File: config.mk
export PLATFORM = ihp-sg13g2
export DESIGN_NAME = fetch_unit
export DESIGN_NICKNAME = d
export VERILOG_FILES = /design/src/rtl/fetch_unit.sv
export SDC_FILE = /design/constraint.sdc
export NUM_CORES = 1
export LEC_CHECK = 0
export BUFFER_PORTS_ARGS = -buffer_cell sg13g2_buf_2
export CAP_MARGIN = 20
export CORE_MARGIN = 17
export CORE_UTILIZATION = 55
export DETAILED_ROUTE_END_ITERATION = 8
export GPL_TIMING_DRIVEN = 0
export HOLD_SLACK_MARGIN = 0.02
export PLACE_DENSITY = 0.81
export SLEW_MARGIN = 20
export SYNTH_ARGS = -nofsm -noshare
export SYNTH_HDL_FRONTEND = slang
export SYNTH_SLANG_ARGS = --single-unit
File: constraint.sdc
create_clock -name clk -period 1.3 [get_ports clk]
set_input_delay 0.065 -clock clk [delete_from_list [all_inputs] [get_ports clk]]
set_output_delay 0.065 -clock clk [all_outputs]
set_load 0.02 [all_outputs]
File: src/rtl/fetch_unit.sv
// Instruction fetch stage: PC, synchronous imem requests, one-entry skid,
// branch redirect with flush, and halt-opcode detection.
module fetch_unit #(
    parameter int                ADDR_W   = 8,
    parameter logic [ADDR_W-1:0] RESET_PC = '0,
    parameter logic [3:0]        HALT_OP  = 4'hF
) (
    input  logic              clk,
    input  logic              rst,
    output logic              imem_en,
    output logic [ADDR_W-1:0] imem_addr,
    input  logic [7:0]        imem_rdata,
    input  logic              stall,
    input  logic              redirect,
    input  logic [ADDR_W-1:0] redirect_pc,
    output logic [7:0]        instr,
    output logic              valid,
    output logic [ADDR_W-1:0] pc_out,
    output logic              halted
);

    typedef enum logic {RUN, HALT} state_e;

    state_e            state_q;
    logic              en_q;
    logic              pend_q;
    logic              skv_q;
    logic              valid_q;
    logic              halted_q;
    logic [ADDR_W-1:0] pc_q;
    logic [ADDR_W-1:0] tag_q;
    logic [ADDR_W-1:0] skp_q;
    logic [ADDR_W-1:0] pc_out_q;
    logic [7:0]        skd_q;
    logic [7:0]        instr_q;

    logic              req;
    logic              move;
    logic              halt_hit;
    logic [7:0]        mv_data;
    logic [ADDR_W-1:0] mv_pc;

    assign req       = en_q & ~stall;
    assign imem_en   = req;
    assign imem_addr = pc_q;
    assign instr     = instr_q;
    assign valid     = valid_q;
    assign pc_out    = pc_out_q;
    assign halted    = halted_q;

    // The skid entry is older than the response in flight, so it goes first.
    always_comb begin
        move     = ~stall & (skv_q | pend_q);
        mv_data  = skv_q ? skd_q : imem_rdata;
        mv_pc    = skv_q ? skp_q : tag_q;
        halt_hit = move & (mv_data[7:4] == HALT_OP);
    end

    always_ff @(posedge clk or posedge rst) begin
        if (rst) begin
            state_q  <= RUN;
            en_q     <= 1'b0;
            pend_q   <= 1'b0;
            skv_q    <= 1'b0;
            valid_q  <= 1'b0;
            halted_q <= 1'b0;
            pc_q     <= RESET_PC;
            tag_q    <= '0;
            skp_q    <= '0;
            pc_out_q <= '0;
            skd_q    <= '0;
            instr_q  <= '0;
        end else if (redirect) begin
            state_q  <= RUN;
            en_q     <= 1'b1;
            pend_q   <= 1'b0;
            skv_q    <= 1'b0;
            valid_q  <= 1'b0;
            halted_q <= 1'b0;
            pc_q     <= redirect_pc;
        end else begin
            en_q   <= (state_q == RUN);
            pend_q <= req;
            tag_q  <= pc_q;
            if (req) begin
                pc_q <= pc_q + ADDR_W'(1);
            end
            if (stall) begin
                if (pend_q) begin
                    skv_q <= 1'b1;
                    skd_q <= imem_rdata;
                    skp_q <= tag_q;
                end
            end else if (move) begin
                instr_q  <= mv_data;
                pc_out_q <= mv_pc;
                valid_q  <= 1'b1;
                skv_q    <= skv_q & pend_q;
                skd_q    <= imem_rdata;
                skp_q    <= tag_q;
            end else begin
                valid_q <= 1'b0;
            end
            // Halt drops everything younger than the halt instruction.
            if (halt_hit) begin
                state_q  <= HALT;
                halted_q <= 1'b1;
                en_q     <= 1'b0;
                pend_q   <= 1'b0;
                skv_q    <= 1'b0;
            end
        end
    end

endmodule
File: ihp-sg13g2_excerpts/config.mk
# From ihp-sg13g2/config.mk (excerpt)
# A value set with ?= is a default, which the design's own settings replace.
export DONT_USE_CELLS += \
sg13g2_lgcp_1 \
sg13g2_sighold \
sg13g2_slgcp_1 \
sg13g2_dfrbp_2
export IO_PLACER_V ?= Metal2
export IO_PLACER_H ?= Metal3
export CORE_MARGIN ?= 17.5
export PLACE_DENSITY ?= 0.65
export MIN_ROUTING_LAYER    ?= Metal2
export MAX_ROUTING_LAYER    ?= Metal5
File: ihp-sg13g2_excerpts/tech.lef
# From ihp-sg13g2/lef/sg13g2_tech.lef (excerpt)
LAYER Metal2
  TYPE ROUTING ;
  DIRECTION VERTICAL ;
  PITCH 0.48 ;
  WIDTH 0.20 ;
END Metal2
LAYER Metal3
  TYPE ROUTING ;
  DIRECTION HORIZONTAL ;
  PITCH 0.42 ;
  WIDTH 0.20 ;
END Metal3
LAYER Metal4
  TYPE ROUTING ;
  DIRECTION VERTICAL ;
  PITCH 0.48 ;
  WIDTH 0.20 ;
END Metal4
LAYER Metal5
  TYPE ROUTING ;
  DIRECTION HORIZONTAL ;
  PITCH 0.42 ;
  WIDTH 0.20 ;
END Metal5
# From ihp-sg13g2/lef/sg13g2_stdcell.lef (excerpt)
SITE CoreSite
  CLASS CORE ;
  SIZE 0.48 BY 3.78 ;
END CoreSite
File: ihp-sg13g2_excerpts/setRC.tcl
# From ihp-sg13g2/setRC.tcl (excerpt)
# Resistance in kohm and capacitance in pF, per um of wire. Final timing uses extracted values instead.
set_layer_rc -layer Metal2 -resistance 2.53519E-03 -capacitance 1.69121E-04
set_layer_rc -layer Metal3 -resistance 1.54329E-03 -capacitance 1.82832E-04
set_layer_rc -layer Metal4 -resistance 6.31424E-04 -capacitance 1.66454E-04
set_layer_rc -layer Metal5 -resistance 6.84051E-04 -capacitance 8.57431E-05
set_wire_rc -signal -resistance 2.07259E-03 -capacitance 1.73072E-04
set_wire_rc -clock -resistance 2.48603E-03 -capacitance 1.44812E-04
File: ihp-sg13g2_excerpts/cells.lib
/* Parts of the Liberty data used for synthesis and timing (excerpt, values as in the source). It
   holds, for a selection of cell families, the type with the most total area after synthesis of run
   1. Some cells of the worst setup path after synthesis of run 1 are included. Some of that path's
   arcs have their delay table, with only the index points near the path's slews and loads. Where
   several tables fit an arc's edges, the slowest sets its delay; tables that set no delay on this
   path are left out. Further tables are examples, with their first few index points only. Other
   cells, attributes and tables are omitted. */
/* ihp-sg13g2/lib/sg13g2_stdcell_typ_1p20V_25C.lib */
library (sg13g2_stdcell_typ_1p20V_25C) {
  delay_model : table_lookup;
  capacitive_load_unit (1,pf);
  leakage_power_unit : "1pW";
  time_unit : "1ns";
  voltage_unit : "1V";
  input_threshold_pct_fall : 50;
  input_threshold_pct_rise : 50;
  nom_temperature : 25;
  nom_voltage : 1.2;
  output_threshold_pct_fall : 50;
  output_threshold_pct_rise : 50;
  slew_lower_threshold_pct_fall : 20;
  slew_lower_threshold_pct_rise : 20;
  slew_upper_threshold_pct_fall : 80;
  slew_upper_threshold_pct_rise : 80;
  operating_conditions (sg13g2_stdcell_typ_1p20V_25C) {
    process : 1;
    temperature : 25;
    voltage : 1.2;
  }
  power_lut_template (POWER_7x7ds1) {
    variable_1 : input_transition_time;
    variable_2 : total_output_net_capacitance;
  }
  lu_table_template (TIMING_DELAY_7x7ds1) {
    variable_1 : input_net_transition;
    variable_2 : total_output_net_capacitance;
  }
  power_lut_template (passive_POWER_7x1ds1) {
    variable_1 : input_transition_time;
  }
  cell (sg13g2_a21oi_1) {
    area : 9.072;
    cell_leakage_power : 114.477;
    pin (Y) {
      direction : "output";
      function : "!((A1*A2)+B1)";
    }
    pin (A1) {
      direction : "input";
      capacitance : 0.00301392;
      rise_capacitance : 0.00298592;
      fall_capacitance : 0.00304192;
    }
    pin (A2) {
      direction : "input";
      capacitance : 0.00304949;
      rise_capacitance : 0.00309582;
      fall_capacitance : 0.00300316;
    }
    pin (B1) {
      direction : "input";
      capacitance : 0.00287829;
      rise_capacitance : 0.0029488;
      fall_capacitance : 0.00280779;
    }
  }
  cell (sg13g2_buf_2) {
    area : 9.072;
    pin (X) {
      direction : "output";
      function : "A";
      timing () {
        related_pin : "A";
        timing_sense : positive_unate;
        timing_type : combinational;
        cell_fall (TIMING_DELAY_7x7ds1) {
          index_1 ("0.0186, 0.0966, 0.174");
          index_2 ("0.001, 0.0468");
          values ( \
            "0.0610477, 0.122568", \
            "0.0973287, 0.160149", \
            "0.121182, 0.185907" \
          );
        }
      }
    }
    pin (A) {
      direction : "input";
      capacitance : 0.00261926;
      rise_capacitance : 0.002663;
      fall_capacitance : 0.00257552;
    }
  }
  cell (sg13g2_dfrbpq_1) {
    area : 48.9888;
    cell_leakage_power : 510.516;
    pin (Q) {
      direction : "output";
      function : "IQ";
      timing () {
        related_pin : "CLK";
        timing_sense : non_unate;
        timing_type : rising_edge;
        cell_rise (TIMING_DELAY_7x7ds1) {
          index_1 ("0.0186, 0.0966, 0.174");
          index_2 ("0.001, 0.0234, 0.039");
          values ( \
            "0.156312, 0.221556, 0.264872", \
            "0.193883, 0.259702, 0.303134", \
            "0.219552, 0.28525, 0.328671" \
          );
        }
      }
    }
    pin (CLK) {
      direction : "input";
      capacitance : 0.00276968;
      rise_capacitance : 0.00296935;
      fall_capacitance : 0.00253673;
      internal_power () {
        rise_power (passive_POWER_7x1ds1) {
          index_1 ("0.0186, 0.0966, 0.174");
          values ( \
            "0.0110468, 0.0106605, 0.0106869" \
          );
        }
      }
    }
    pin (D) {
      direction : "input";
      capacitance : 0.00141962;
      rise_capacitance : 0.00140953;
      fall_capacitance : 0.00142972;
    }
    pin (RESET_B) {
      direction : "input";
      capacitance : 0.00508666;
      rise_capacitance : 0.00509659;
      fall_capacitance : 0.00507838;
    }
    ff (IQ,IQN) {
      clear : "RESET_B'";
      clocked_on : "CLK";
      next_state : "D";
    }
  }
  cell (sg13g2_mux2_1) {
    area : 18.144;
    cell_leakage_power : 246.339;
    pin (X) {
      direction : "output";
      function : "(!S*A0)+(S*A1)";
      internal_power () {
        related_pin : "S";
        rise_power (POWER_7x7ds1) {
          index_1 ("0.0186, 0.0966, 0.174");
          index_2 ("0.001, 0.0234");
          values ( \
            "0.00907677, 0.00945737", \
            "0.00898543, 0.00934673", \
            "0.00895423, 0.00924473" \
          );
        }
      }
    }
    pin (A0) {
      direction : "input";
      capacitance : 0.00278055;
      rise_capacitance : 0.00282301;
      fall_capacitance : 0.00273808;
    }
    pin (A1) {
      direction : "input";
      capacitance : 0.00288461;
      rise_capacitance : 0.0029269;
      fall_capacitance : 0.00284232;
    }
    pin (S) {
      direction : "input";
      capacitance : 0.00505031;
      rise_capacitance : 0.00509659;
      fall_capacitance : 0.00500403;
    }
  }
  cell (sg13g2_nand3b_1) {
    area : 12.7008;
    pin (Y) {
      direction : "output";
      function : "!(!A_N*B*C)";
      timing () {
        related_pin : "C";
        timing_sense : negative_unate;
        timing_type : combinational;
        cell_fall (TIMING_DELAY_7x7ds1) {
          index_1 ("0.0186, 0.0966, 0.174");
          index_2 ("0.001, 0.0234");
          values ( \
            "0.0602347, 0.196311", \
            "0.0852217, 0.226951", \
            "0.10193, 0.253028" \
          );
        }
      }
    }
    pin (A_N) {
      direction : "input";
      capacitance : 0.00222256;
      rise_capacitance : 0.00225252;
      fall_capacitance : 0.00219259;
    }
    pin (B) {
      direction : "input";
      capacitance : 0.00297309;
      rise_capacitance : 0.00307879;
      fall_capacitance : 0.00286738;
    }
    pin (C) {
      direction : "input";
      capacitance : 0.00298984;
      rise_capacitance : 0.00311115;
      fall_capacitance : 0.00286853;
    }
  }
  cell (sg13g2_nor4_2) {
    area : 21.7728;
    pin (Y) {
      direction : "output";
      function : "!(A+B+C+D)";
      timing () {
        related_pin : "C";
        timing_sense : negative_unate;
        timing_type : combinational;
        cell_rise (TIMING_DELAY_7x7ds1) {
          index_1 ("0.0186, 0.0966, 0.174");
          index_2 ("0.001, 0.0468");
          values ( \
            "0.0914896, 0.366506", \
            "0.115165, 0.392629", \
            "0.13108, 0.416917" \
          );
        }
      }
    }
    pin (A) {
      direction : "input";
      capacitance : 0.00575888;
      rise_capacitance : 0.00569235;
      fall_capacitance : 0.0058254;
    }
    pin (B) {
      direction : "input";
      capacitance : 0.00571716;
      rise_capacitance : 0.00569981;
      fall_capacitance : 0.0057345;
    }
    pin (C) {
      direction : "input";
      capacitance : 0.00567206;
      rise_capacitance : 0.00570015;
      fall_capacitance : 0.00564397;
    }
    pin (D) {
      direction : "input";
      capacitance : 0.00553397;
      rise_capacitance : 0.00571868;
      fall_capacitance : 0.00534926;
    }
  }
  cell (sg13g2_o21ai_1) {
    area : 9.072;
    pin (Y) {
      direction : "output";
      function : "!((A1+A2)*B1)";
      timing () {
        related_pin : "A2";
        timing_sense : negative_unate;
        timing_type : combinational;
        cell_fall (TIMING_DELAY_7x7ds1) {
          index_1 ("0.0186, 0.0966, 0.174");
          index_2 ("0.001, 0.0234");
          values ( \
            "0.0393224, 0.133673", \
            "0.0625656, 0.168741", \
            "0.0752713, 0.197652" \
          );
        }
      }
    }
    pin (A1) {
      direction : "input";
      capacitance : 0.00337155;
      rise_capacitance : 0.00346418;
      fall_capacitance : 0.00327892;
    }
    pin (A2) {
      direction : "input";
      capacitance : 0.0033406;
      rise_capacitance : 0.00352754;
      fall_capacitance : 0.00315366;
    }
    pin (B1) {
      direction : "input";
      capacitance : 0.00320963;
      rise_capacitance : 0.00329962;
      fall_capacitance : 0.00311964;
    }
  }
  cell (sg13g2_xnor2_1) {
    area : 14.5152;
    pin (Y) {
      direction : "output";
      function : "!(A^B)";
      timing () {
        related_pin : "B";
        timing_sense : positive_unate;
        timing_type : combinational;
        when : "A";
        cell_rise (TIMING_DELAY_7x7ds1) {
          index_1 ("0.0186, 0.0966, 0.174, 0.3294");
          index_2 ("0.001, 0.0234");
          values ( \
            "0.0680719, 0.134896", \
            "0.100331, 0.168662", \
            "0.121679, 0.190904", \
            "0.151833, 0.223555" \
          );
        }
      }
    }
    pin (A) {
      direction : "input";
      capacitance : 0.00562179;
      rise_capacitance : 0.00565498;
      fall_capacitance : 0.0055886;
    }
    pin (B) {
      direction : "input";
      capacitance : 0.00508831;
      rise_capacitance : 0.00510961;
      fall_capacitance : 0.00506701;
    }
  }
}
## Cells and area after synthesis of run 1, for the excerpt's cell types

Instances and area:

| cell type | number | total area (sq um) |
|---|---|---|
| dfrbpq_1 | 53 | 2596.4 |
| mux2_1 | 21 | 381.0 |
| a21oi_1 | 31 | 281.2 |
| o21ai_1 | 14 | 127.0 |
| xnor2_1 | 7 | 101.6 |
| nor4_2 | 2 | 43.5 |
| nand3b_1 | 3 | 38.1 |
| buf_2 | 2 | 18.1 |
| types not in the excerpt (19) | 86 | 772.9 |
| total | 219 | 4360.0 |

## Worst setup path after synthesis of run 1, arc by arc

Ideal clock, no wire load.

- Kind: reg2reg
- Launch clock arrival: 0.0000 ns

Arcs:

| cell type | arc | transitions | slew at the input (ns) | fanout | load capacitance (pF) | cell delay (ns) | output arrival (ns) |
|---|---|---|---|---|---|---|---|
| dfrbpq_1 | CLK to Q | rise to rise | 0.0000 | 5 | 0.0345 | 0.2432 | 0.2432 |
| nand3b_1 | C to Y | rise to fall | 0.1475 | 1 | 0.0026 | 0.1066 | 0.3499 |
| buf_2 | A to X | fall to fall | 0.0585 | 6 | 0.0253 | 0.1126 | 0.4624 |
| nor4_2 | C to Y | fall to rise | 0.0517 | 1 | 0.0051 | 0.1263 | 0.5887 |
| xnor2_1 | B to Y | rise to rise | 0.1192 | 1 | 0.0035 | 0.1143 | 0.7030 |
| o21ai_1 | A2 to Y | rise to fall | 0.0756 | 1 | 0.0014 | 0.0583 | 0.7613 |

- Arrival: 0.7613 ns
- Data required time: 1.1738 ns
- Path slack: 0.4125 ns

==> results by group, run 1 <==
Setup path
  • Crit. Startpoint: skv_q
  • Crit path buffers/inverters: 5
  • CP arrival: ~1300 ps
  • CP peak stage delay: approximately 200 ps
  • Worst-path cell chain: buf_8 > buf_1 > nor2_1 > nor3_2 > buf_8 > buf_8 > buf_2 > nor2_1 > a21oi_1
  • Crit Path Max Fanout: 8
  • CP startpoint kind: flip-flop
  • CP Capture Type: flip-flop
  • CP max-delay cell: dfrbpq_1
  • Crit-path most repeated cell: buf_8
  • RR Startpoint: skv_q
  • CP delay by family, top: buffers and inverters
  • Required time worst endpoint: between 1000 and 1500 ps
  • R2R Setup Slk: 130 ps
  • CP Class: reg -> reg

Yosys
  • Count leader, synth: dfrbpq_1
  • Post-synth cell types: 27
  • Synthesized Nets: roughly 240
  • Prevailing post-synth register cell: dfrbpq_1
  • Seq/Total Area, Yosys: 0.596
  • Synth area leaders: dfrbpq_1 (60%), mux2_1 (8.7%), a21oi_1 (6.5%)
  • Leading area contributor after synthesis: dfrbpq_1
  • Area share of the largest cell type after synthesis: 0.596
  • #FFs+latches synth: 53
  • Syn avg cell area: roughly 20 um^2
  • YS warnings: 1
  • Mapped Area: 4360 um^2
  • Post-Syn Instances: 219
  • Top post-synthesis cells by count: dfrbpq_1 (53), a21oi_1 (31), mux2_1 (21)

Timing
  • Final Skew: 2.75 ps
  • Crit share post-route: 0.897
  • Max_slew headroom: 0.897
  • Fmax: between 0.8 and 0.9 GHz
  • Final setup violation count: 0
  • Slew Limit Fails: 0
  • Max-fanout violation count: 0
  • Slew @ Worst Pin: between 200 and 300 ps
  • Fin Hold WS: between 30 and 40 ps
  • Min cycle time layout: ~1200 ps
  • Fin. Hold Viols: 0
  • RSZ-0062 raised after global routing: false
  • Fin worst setup slack: 134 ps

Global route
  • Layer with the highest usage: Metal2
  • Grt Metal4 use: 0.00123
  • Global-route Metal2 utilization: 0.196
  • GR Util Metal3: 0.111
  • Global-route usage over all layers: 0.0742
  • Largest net degree at the start of global routing: 9
  • Vias in the first global route: a little under 2k
  • Initial antenna violation count: 0
  • Wire length of the first global-routing pass: ~13000 um
  • GRT Residual Overflow: 0

Pwr
  • Part of the power in registers: 0.692
  • Comb pwr share: 0.155
  • Leakage: between 0.15 and 0.2 uW
  • NetSw: 764 uW
  • VDD IR max: ~12000 uV
  • Internal power: around 3100 uW
  • Pwr/cell area: about 730 nW/um^2
  • Power Total: roughly 3900 uW
  • Sw frac: 0.196
  • Clock share of power: 0.154

CTS
  • Root buffer cell: buf_4
  • Clk buf depth: 2
  • CTS H-Tree Depth: 3
  • Clock Pin Slew Worst Setup and Hold Paths: ~50 ps
  • Clock Sinks: 53
  • Skew-Pair Late Insertion Delay: around 230 ps
  • TritonCTS clock tree: built
  • TritonCTS Buffers: 9

Detailed routing
  • Remaining DRCs: 0
  • Starting DRC count in detailed routing: 93
  • Post-route ant nets: 0
  • 1st-pass router iterations: 4
  • Via count: 1856
  • Routed len/inst: 25.4 um
  • Via/cell ratio: between 5 and 6
  • DRT Wirelength: around 8000 um

Hold path
  • Worst min path class: in -> reg
  • Hold Path Origin: imem_rdata[1]

Die
  • Die ar.: about 15000 um^2
  • Core Box Area: ~7700 um^2
  • Row cnt: 23
  • Die H: between 100 and 150 um
  • Die W: 123 um
  • Initial Util: 0.568
  • Tapcells: 0
  • # IOs: between 40 and 50

Final layout
  • # diodes: 0
  • Layout filler cell count: between 300 and 400
  • Final instance area: between 5000 and 6000 um^2
  • Nets: between 300 and 400
  • Fraction of layout cells with a size suffix above 1: 0.230
  • P&R area growth vs syn: 22.1%

Placed design
  • Placed Instance Area: 4920 um^2
  • HPWL after DPL: 6020 um
  • RD Place Congestion: between 0.4 and 0.5
  • Port Buf Inserts: 45
  • Setup Slack @ Placement: -98.8 ps

Job
  • Maxcap violations: 0

Outcome
  • Run status: finished, final reports clean
-- power by group through the flow --
stage / sequential (uW) / combinational (uW) / clock, uW
5_1_grt: 2720 / 666 / 668
4_1_cts: 2700 / 603 / 615
6_report: 2700 / 603 / 600
3_5_place_dp: 2730 / 579 / 0
2_1_floorplan: 2780 / 278 / 0
3_3_place_gp: 2720 / 547 / 0
-- cell type report --
class | count | area (um^2) | area share
plain buffers | 13 | 171 | 0.0320
clock buffers | 9 | 131 | 0.0245
clock inverters | 3 | 16.3 | 0.00307
inverters | 8 | 43.5 | 0.00818
multi-input cells | 145 | 1550 | 0.291
flip-flops and latches | 53 | 2600 | 0.488
repair buffers | 82 | 818 | 0.154
-- final timing paths --
| kind | endpoint | cells after the start |
|---|---|---|
| worst max-delay path | pc_out[0] | 9 |
| worst min-delay path | skd_q[1] | 2 |
| worst max register to register | pc_out[0] | 9 |
| worst min register to register | instr[7] | 2 |
| max in group asynchronous | skv_q | 4 |
| min in group asynchronous | tag_q[4] | 4 |
-- cells by family (layout without fill, tap and decap cells) --
family          after synthesis  after routing  synth area share
simple gates                 69             69             0.141
flops                        53             53             0.596
compound gates               47             47            0.0999
mux                          21             21            0.0874
buf+inv                      21            115            0.0491
xor+xnor                      8              8            0.0266
-- state kept, by name (all words and copies together) (netlist names), 8 cells and up --
signal     count
tag_q          8
instr          8
skp_q          8
pc_out         8
skd_q          8
imem_addr      8
-- metrics by stage --
| step | utilization | cells | TNS [ps] |
|---|---|---|---|
| after floorplan | - | 219 | 0 |
| after global placement | 0.621 | 264 | -14620 |
| after detailed placement | 0.641 | 285 | -727 |
| after CTS | 0.682 | 308 | 0 |
| after global routing | 0.694 | 313 | 0 |
| final | 0.694 | 313 | 0 |
-- metal layers --
layer	routed length [um]	vias up
Metal1	-	975
Metal2	4310	845
Metal3	3480	36
Metal4	151	0
Metal5	0	-
-- layout by cell type, fill, tap and decap left out --
| master | instances |
|---|---|
| o21ai_1 | 14 |
| buf_2 | 51 |
| a21oi_2 | 1 |
| xnor2_1 | 7 |
| nor2_2 | 1 |
| or2_1 | 2 |
| a21oi_1 | 31 |
| dfrbpq_1 | 53 |
| mux2_1 | 21 |
| nand3b_1 | 3 |
| inv_1 | 11 |
| and2_1 | 2 |
| xor2_1 | 1 |
| nand3_1 | 1 |
| nand2b_1 | 1 |
| buf_8 | 5 |
| nand4_1 | 3 |
| nor4_2 | 2 |
| dlygate4sd3_1 | 13 |
| nand2_1 | 16 |
| buf_4 | 10 |
| nor2b_1 | 14 |
| a21o_1 | 1 |
| nor2_1 | 19 |
| nor3_2 | 1 |
| buf_1 | 25 |
| nor2b_2 | 1 |
| nor3_1 | 3 |
-- repair_timing --
item	4_1_cts	5_1_grt
endpoints found under the hold margin	8	5
hold buffers	8	5
setup buffers	3	0
cloned	0	0
pin swaps	2	0
gates resized for setup	1	3
endpoints found under the setup margin	12	11
(Power assumes the default switching activity.)
==> inputs of run 2 (changes only) <==
Settings changed: SETUP_SLACK_MARGIN set to 0.4.
==> run 2 against run 1 <==
Effect of this change: power rose by 4.6%; fmax rose by 18%; cell area rose by 13%; sequential share of layout area fell by 5.6 points; critical path depth fell by 3; count of clock-buffer cells in the layout did not move; final cell count rose by 5.8%; combinational power rose by 24%; largest cell class unchanged; largest power group unchanged.
==> results by group, run 2 (synthesis results as in run 1) <==
Outcome
  • Run status: finished, final reports clean

Timing
  • Crit share post-route: 0.761
  • RSZ-0062 raised after global routing: true
  • Max-fanout violation count: 0
  • Final setup violation count: 0
  • Slew Limit Fails: 0
  • Setup tns final: 0 ps
  • Final Skew: 4.95 ps
  • Fin. Hold Viols: 0
  • Min cycle time layout: between 900 and 1000 ps
  • Fin Hold WS: ~44 ps
  • Max_slew headroom: 0.901
  • Fmax: 1.01 GHz
  • Slew @ Worst Pin: roughly 250 ps

Die
  • Core Box Area: roughly 7700 um^2
  • Die W: roughly 120 um
  • Tapcells: 0
  • # IOs: between 40 and 50
  • Initial Util: 0.568
  • Die H: around 120 um
  • Row cnt: 23
  • Die ar.: 15100 um^2

Setup path
  • Crit Path Max Fanout: 2
  • CP arrival: approximately 1100 ps
  • CP max-delay cell: dfrbpq_2
  • Required time worst endpoint: between 1000 and 1500 ps
  • CP Class: reg -> reg
  • Worst-path cell chain: buf_8 > buf_8 > nand2b_2 > o21ai_1 > and2_1 > o21ai_1
  • CP Capture Type: flip-flop
  • CP startpoint kind: flip-flop
  • CP peak stage delay: approximately 200 ps

Pwr
  • Sw frac: 0.210
  • NetSw: between 800 and 900 uW
  • Pwr/cell area: a little under 700 nW/um^2
  • VDD IR max: 6120 uV
  • Part of the power in registers: 0.666
  • Leakage: approximately 0.16 uW
  • Clock share of power: 0.151
  • Internal power: around 3200 uW
  • Comb pwr share: 0.184

CTS
  • Clk buf depth: 2
  • CTS H-Tree Depth: 3
  • Clock Sinks: 53
  • Root buffer cell: buf_4
  • Skew-Pair Late Insertion Delay: around 240 ps
  • TritonCTS clock tree: built
  • TritonCTS Buffers: 9
  • Clock Pin Slew Worst Setup and Hold Paths: 50 ps

Final layout
  • Final Util: 0.786
  • P&R area growth vs syn: 38.4%
  • Most common cell after layout, fill and taps aside: dfrbpq_1
  • Fraction of layout cells with a size suffix above 1: 0.381
  • # diodes: 0
  • Layout filler cell count: ~280
  • Nets: 350
  • Commonest cells after routing, fill and taps aside: dfrbpq_1 (47), buf_2 (45), buf_1 (33)

Detailed routing
  • Routed len/inst: about 29 um
  • Starting DRC count in detailed routing: 101
  • Remaining DRCs: 0
  • Via/cell ratio: 5.99
  • Via count: ~2.0k
  • Top layer in use: Metal4
  • Metal4 WL post-DR: around 300 um
  • Post-route ant nets: 0
  • Routed Metal2 length: approximately 5200 um
  • Metal3 Routed Length: roughly 3900 um
  • 1st-pass router iterations: 4
  • DRT Wirelength: 9460 um

Global route
  • Initial antenna violation count: 0
  • GRT Residual Overflow: 0
  • Global-route usage over all layers: 0.0819
  • Largest net degree at the start of global routing: 9
  • Wire length of the first global-routing pass: ~14000 um
  • Vias in the first global route: 2126

Placed design
  • Port Buf Inserts: between 40 and 50
  • HPWL after DPL: slightly above 6000 um
  • RD Place Congestion: roughly 0.51

Job
  • Maxcap violations: 0

Hold path
  • Worst min path class: in -> reg
==> run 2: cell types whose count changed in the layout (fill, tap and decap cells not counted), sizes merged <==
cell	before	now
buf	91	110
dlygate4sd3	13	12
==> run 2: power groups by stage <==
stage / registers (uW) / logic, uW / clock network (uW)
after floorplan: 2780 / 278 / 0
after global placement: 2720 / 548 / 0
after detailed placement: 2720 / 578 / 0
after CTS: 2710 / 667 / 614
after global routing: 2740 / 812 / 683
final: 2720 / 750 / 615
==> run 2: repair_timing <==
action | 4_1_cts | 5_1_grt
endpoints found under the hold margin | 8 | 4
pin swaps | 7 | 9
gates resized for setup | 53 | 31
endpoints found under the setup margin | 41 | 41
hold buffers | 8 | 4
setup buffers | 12 | 10
==> run 2: area by class of cell <==
class                           instances  area (um^2)  area share
Sequential cell                        53         2610       0.432
Multi-Input combinational cell        145         1720       0.285
Timing Repair Buffer                  100         1280       0.212
Buffer                                 13          234      0.0388
Clock buffer                            9          131      0.0216
Inverter                                8         45.4     0.00752
Clock inverter                          3         16.3     0.00271
==> run 2: path summary, 6_finish.rpt <==
path / from / cells past startpoint / to / slack [ps]
setup / recovery: skv_q / 6 / skv_q / 310
max in group asynchronous: rst / 4 / instr[0] / 800
hold reg to reg: halted / 2 / halted / 300
setup reg to reg: skv_q / 6 / skv_q / 310
hold / removal: imem_rdata[4] / 2 / skd_q[4] / 40
min in group asynchronous: rst / 4 / skp_q[1] / 300
==> run 2: per-stage QoR <==
step	power (uW)	instance area (um^2)	worst slack (ps)	cells
after floorplan	3060	4360	412	219
after global placement	3260	4770	324	264
after detailed placement	3300	4920	-107	285
after CTS	3990	5700	338	317
after global routing	4240	6030	256	331
final	4080	6030	311	331
==> run 2: per-layer routing <==
layer / vias up / track usage
Metal1: 1011 / -
Metal5: - / 0
Metal3: 45 / 0.123
Metal2: 927 / 0.212
Metal4: 0 / 0.00431
==> run 2: critical path, delay by kind of cell, from the launching register on <==
kind / cells / cell delay, ps
compound gates: 2 / 250
flops: 1 / 200
simple gates: 2 / 270
buf+inv: 2 / 150
==> inputs of run 3 (changes only) <==
Settings changed: CORE_UTILIZATION 55 to 50, PLACE_DENSITY 0.81 to 0.78.
Clock period 1.3 ns to 0.84 ns, I/O delays scaled along.
==> run 3 against run 2 <==
Effect of this change: die area rose by 7.2%; the run now ends with hold timing, setup timing unresolved; clock skew shrank 2.5 ps; critical path depth unchanged; final cell count rose by 6.9%; count of clock-buffer cells in the layout is 4 higher; via count up 4.8%; wire length rose by 6.4%; fmax rose by 2.2%.
==> results by group, run 3 (synthesis results as in run 1) <==
Timing
  • Setup tns final: -3290 ps
  • Fin. Hold Viols: 6
  • Slew Limit Fails: 0
  • Fmax: between 1 and 1.5 GHz
  • RSZ-0062 raised after global routing: true
  • Final Skew: approximately 2.4 ps
  • Fin Hold WS: -32.3 ps
  • Crit share post-route: 1.15
  • Min cycle time layout: a little under 1000 ps
  • Final setup violation count: 45
  • Max-fanout violation count: 0
  • Fin worst setup slack: -128 ps
  • Slew @ Worst Pin: 215 ps
  • Max_slew headroom: 0.914

Die
  • Die W: ~130 um
  • Tapcells: 0
  • Row cnt: 24
  • # IOs: 47
  • Core Box Area: between 8000 and 9000 um^2
  • Initial Util: 0.519
  • Die ar.: ~16000 um^2
  • Die H: between 100 and 150 um

Job
  • Maxcap violations: 0

Global route
  • Largest net degree at the start of global routing: 9
  • Initial antenna violation count: 0
  • Wire length of the first global-routing pass: roughly 15000 um
  • Global-route usage over all layers: 0.0842
  • GRT Residual Overflow: 0
  • Vias in the first global route: about 2.1k

Pwr
  • Leakage: about 0.18 uW
  • NetSw: 1450 uW
  • VDD IR max: about 9000 uV
  • Internal power: ~5600 uW
  • Part of the power in registers: 0.603
  • Sw frac: 0.204
  • Comb pwr share: 0.254
  • Pwr/cell area: 1020 nW/um^2
  • Clock share of power: 0.143

CTS
  • Clock Sinks: 53
  • CTS H-Tree Depth: 3
  • Root buffer cell: buf_4
  • Cts hold-fix bufs: 2
  • Clock Pin Slew Worst Setup and Hold Paths: about 50 ps
  • TritonCTS clock tree: built
  • TritonCTS Buffers: 9
  • Clk buf depth: 2
  • Skew-Pair Late Insertion Delay: 240 ps

Detailed routing
  • Starting DRC count in detailed routing: 135
  • Remaining DRCs: 0
  • 1st-pass router iterations: 4
  • Routed len/inst: 28.4 um
  • Via/cell ratio: approximately 6
  • Post-route ant nets: 0
  • Via count: 2079
  • DRT Wirelength: about 10000 um

Setup path
  • Required time worst endpoint: between 900 and 1000 ps
  • R2R Setup Slk: -130 ps
  • CP delay by family, top: simple AND/OR/NAND/NOR gates
  • Worst R2R End: imem_addr[5]
  • Crit. Startpoint: en_q
  • CP startpoint kind: flip-flop
  • Crit path buffers/inverters: 2
  • Register-to-Register Path Depth: 6
  • Worst-path cell chain: nand3b_1 > buf_4 > buf_1 > nor4_2 > xnor2_1 > o21ai_1
  • Crit Path Max Fanout: 5
  • CP Class: reg -> reg
  • CP max-delay cell: dfrbpq_2
  • RR Startpoint: en_q
  • CP peak stage delay: ~190 ps
  • Critical Path Sink: imem_addr[5]
  • Crit path depth: 6
  • CP arrival: roughly 1100 ps
  • CP Capture Type: flip-flop

Placed design
  • Port Buf Inserts: 45
  • Placed Instance Area: 5030 um^2
  • HPWL after DPL: 6050 um
  • RD Place Congestion: just over 0.5

Final layout
  • Commonest cells after routing, fill and taps aside: buf_8 (41), buf_1 (38), buf_2 (34)
  • Area of the multi-input gates: about 1700 um^2
  • # diodes: 0
  • Layout filler cell count: about 280
  • Nets: roughly 370
  • Most common cell after layout, fill and taps aside: buf_8
  • Final instance area: 6930 um^2
  • Fraction of layout cells with a size suffix above 1: 0.483
  • Sequential cell area: 2650 um^2
  • P&R area growth vs syn: 59.0%
  • Final Util: 0.825

Outcome
  • Run status: complete, but fails checks
  • Failing checks: hold timing, setup timing

Hold path
  • Worst min path class: in -> reg
## run 3: repair_timing
item / 4_1_cts / 5_1_grt
endpoints found under the hold margin: 16 / 14
setup buffers: 34 / 17
pin swaps: 11 / 13
resized for setup: 120 / 36
endpoints found under the setup margin: 122 / 93
gates cloned: 0 / 0
## run 3: worst min path at each step
stage,endpoint,startpoint,cells after the start
final,imem_addr[0],redirect_pc[0],3
after detailed placement,imem_addr[6],redirect_pc[6],3
after CTS,imem_addr[0],redirect_pc[0],3
after global placement,imem_addr[1],redirect_pc[1],3
after global routing,imem_addr[0],redirect_pc[0],3
after floorplan,imem_en,stall,1
## run 3: power by group through the flow
stage          registers (uW)  logic [uW]  clock network (uW)
2_1_floorplan            4320         451                   0
5_1_grt                  4310        1900                1120
3_5_place_dp             4240         919                   0
6_report                 4280        1800                1010
4_1_cts                  4250        1600                1030
3_3_place_gp             4220         877                   0
## run 3: per-layer routing
metal   GRT usage  wire (um)  up-vias
Metal1          -          -     1048
Metal2      0.233       5870      972
Metal3      0.116       3790       59
Metal4    0.00294        405        0
Metal5          0          0        -
## run 3: worst min-delay path: cells and delay by family
kind	cells	cell delay (ps)
AND/OR/NAND/NOR	1	40
AO/OA/AOI/OAI	1	40
buffers and inverters	1	60
## run 3: final cells by class
type | count | share of cell area
Inverter | 8 | 0.0110
Timing Repair Buffer | 119 | 0.298
Multi-Input combinational cell | 145 | 0.242
Buffer | 13 | 0.0411
Clock inverter | 3 | 0.00236
Sequential cell | 53 | 0.382
Clock buffer | 13 | 0.0230
## run 3: through the flow
| stage | setup WS, ps | std cells | power (uW) | hold slack (ps) |
|---|---|---|---|---|
| floorplan | -26.8 | 219 | 4770 | 132 |
| global placement | -126 | 264 | 5100 | 207 |
| detailed placement | -591 | 285 | 5160 | 211 |
| CTS | -106 | 337 | 6880 | -39.4 |
| global route | -178 | 354 | 7330 | -46.1 |
| finish | -128 | 354 | 7090 | -32.3 |
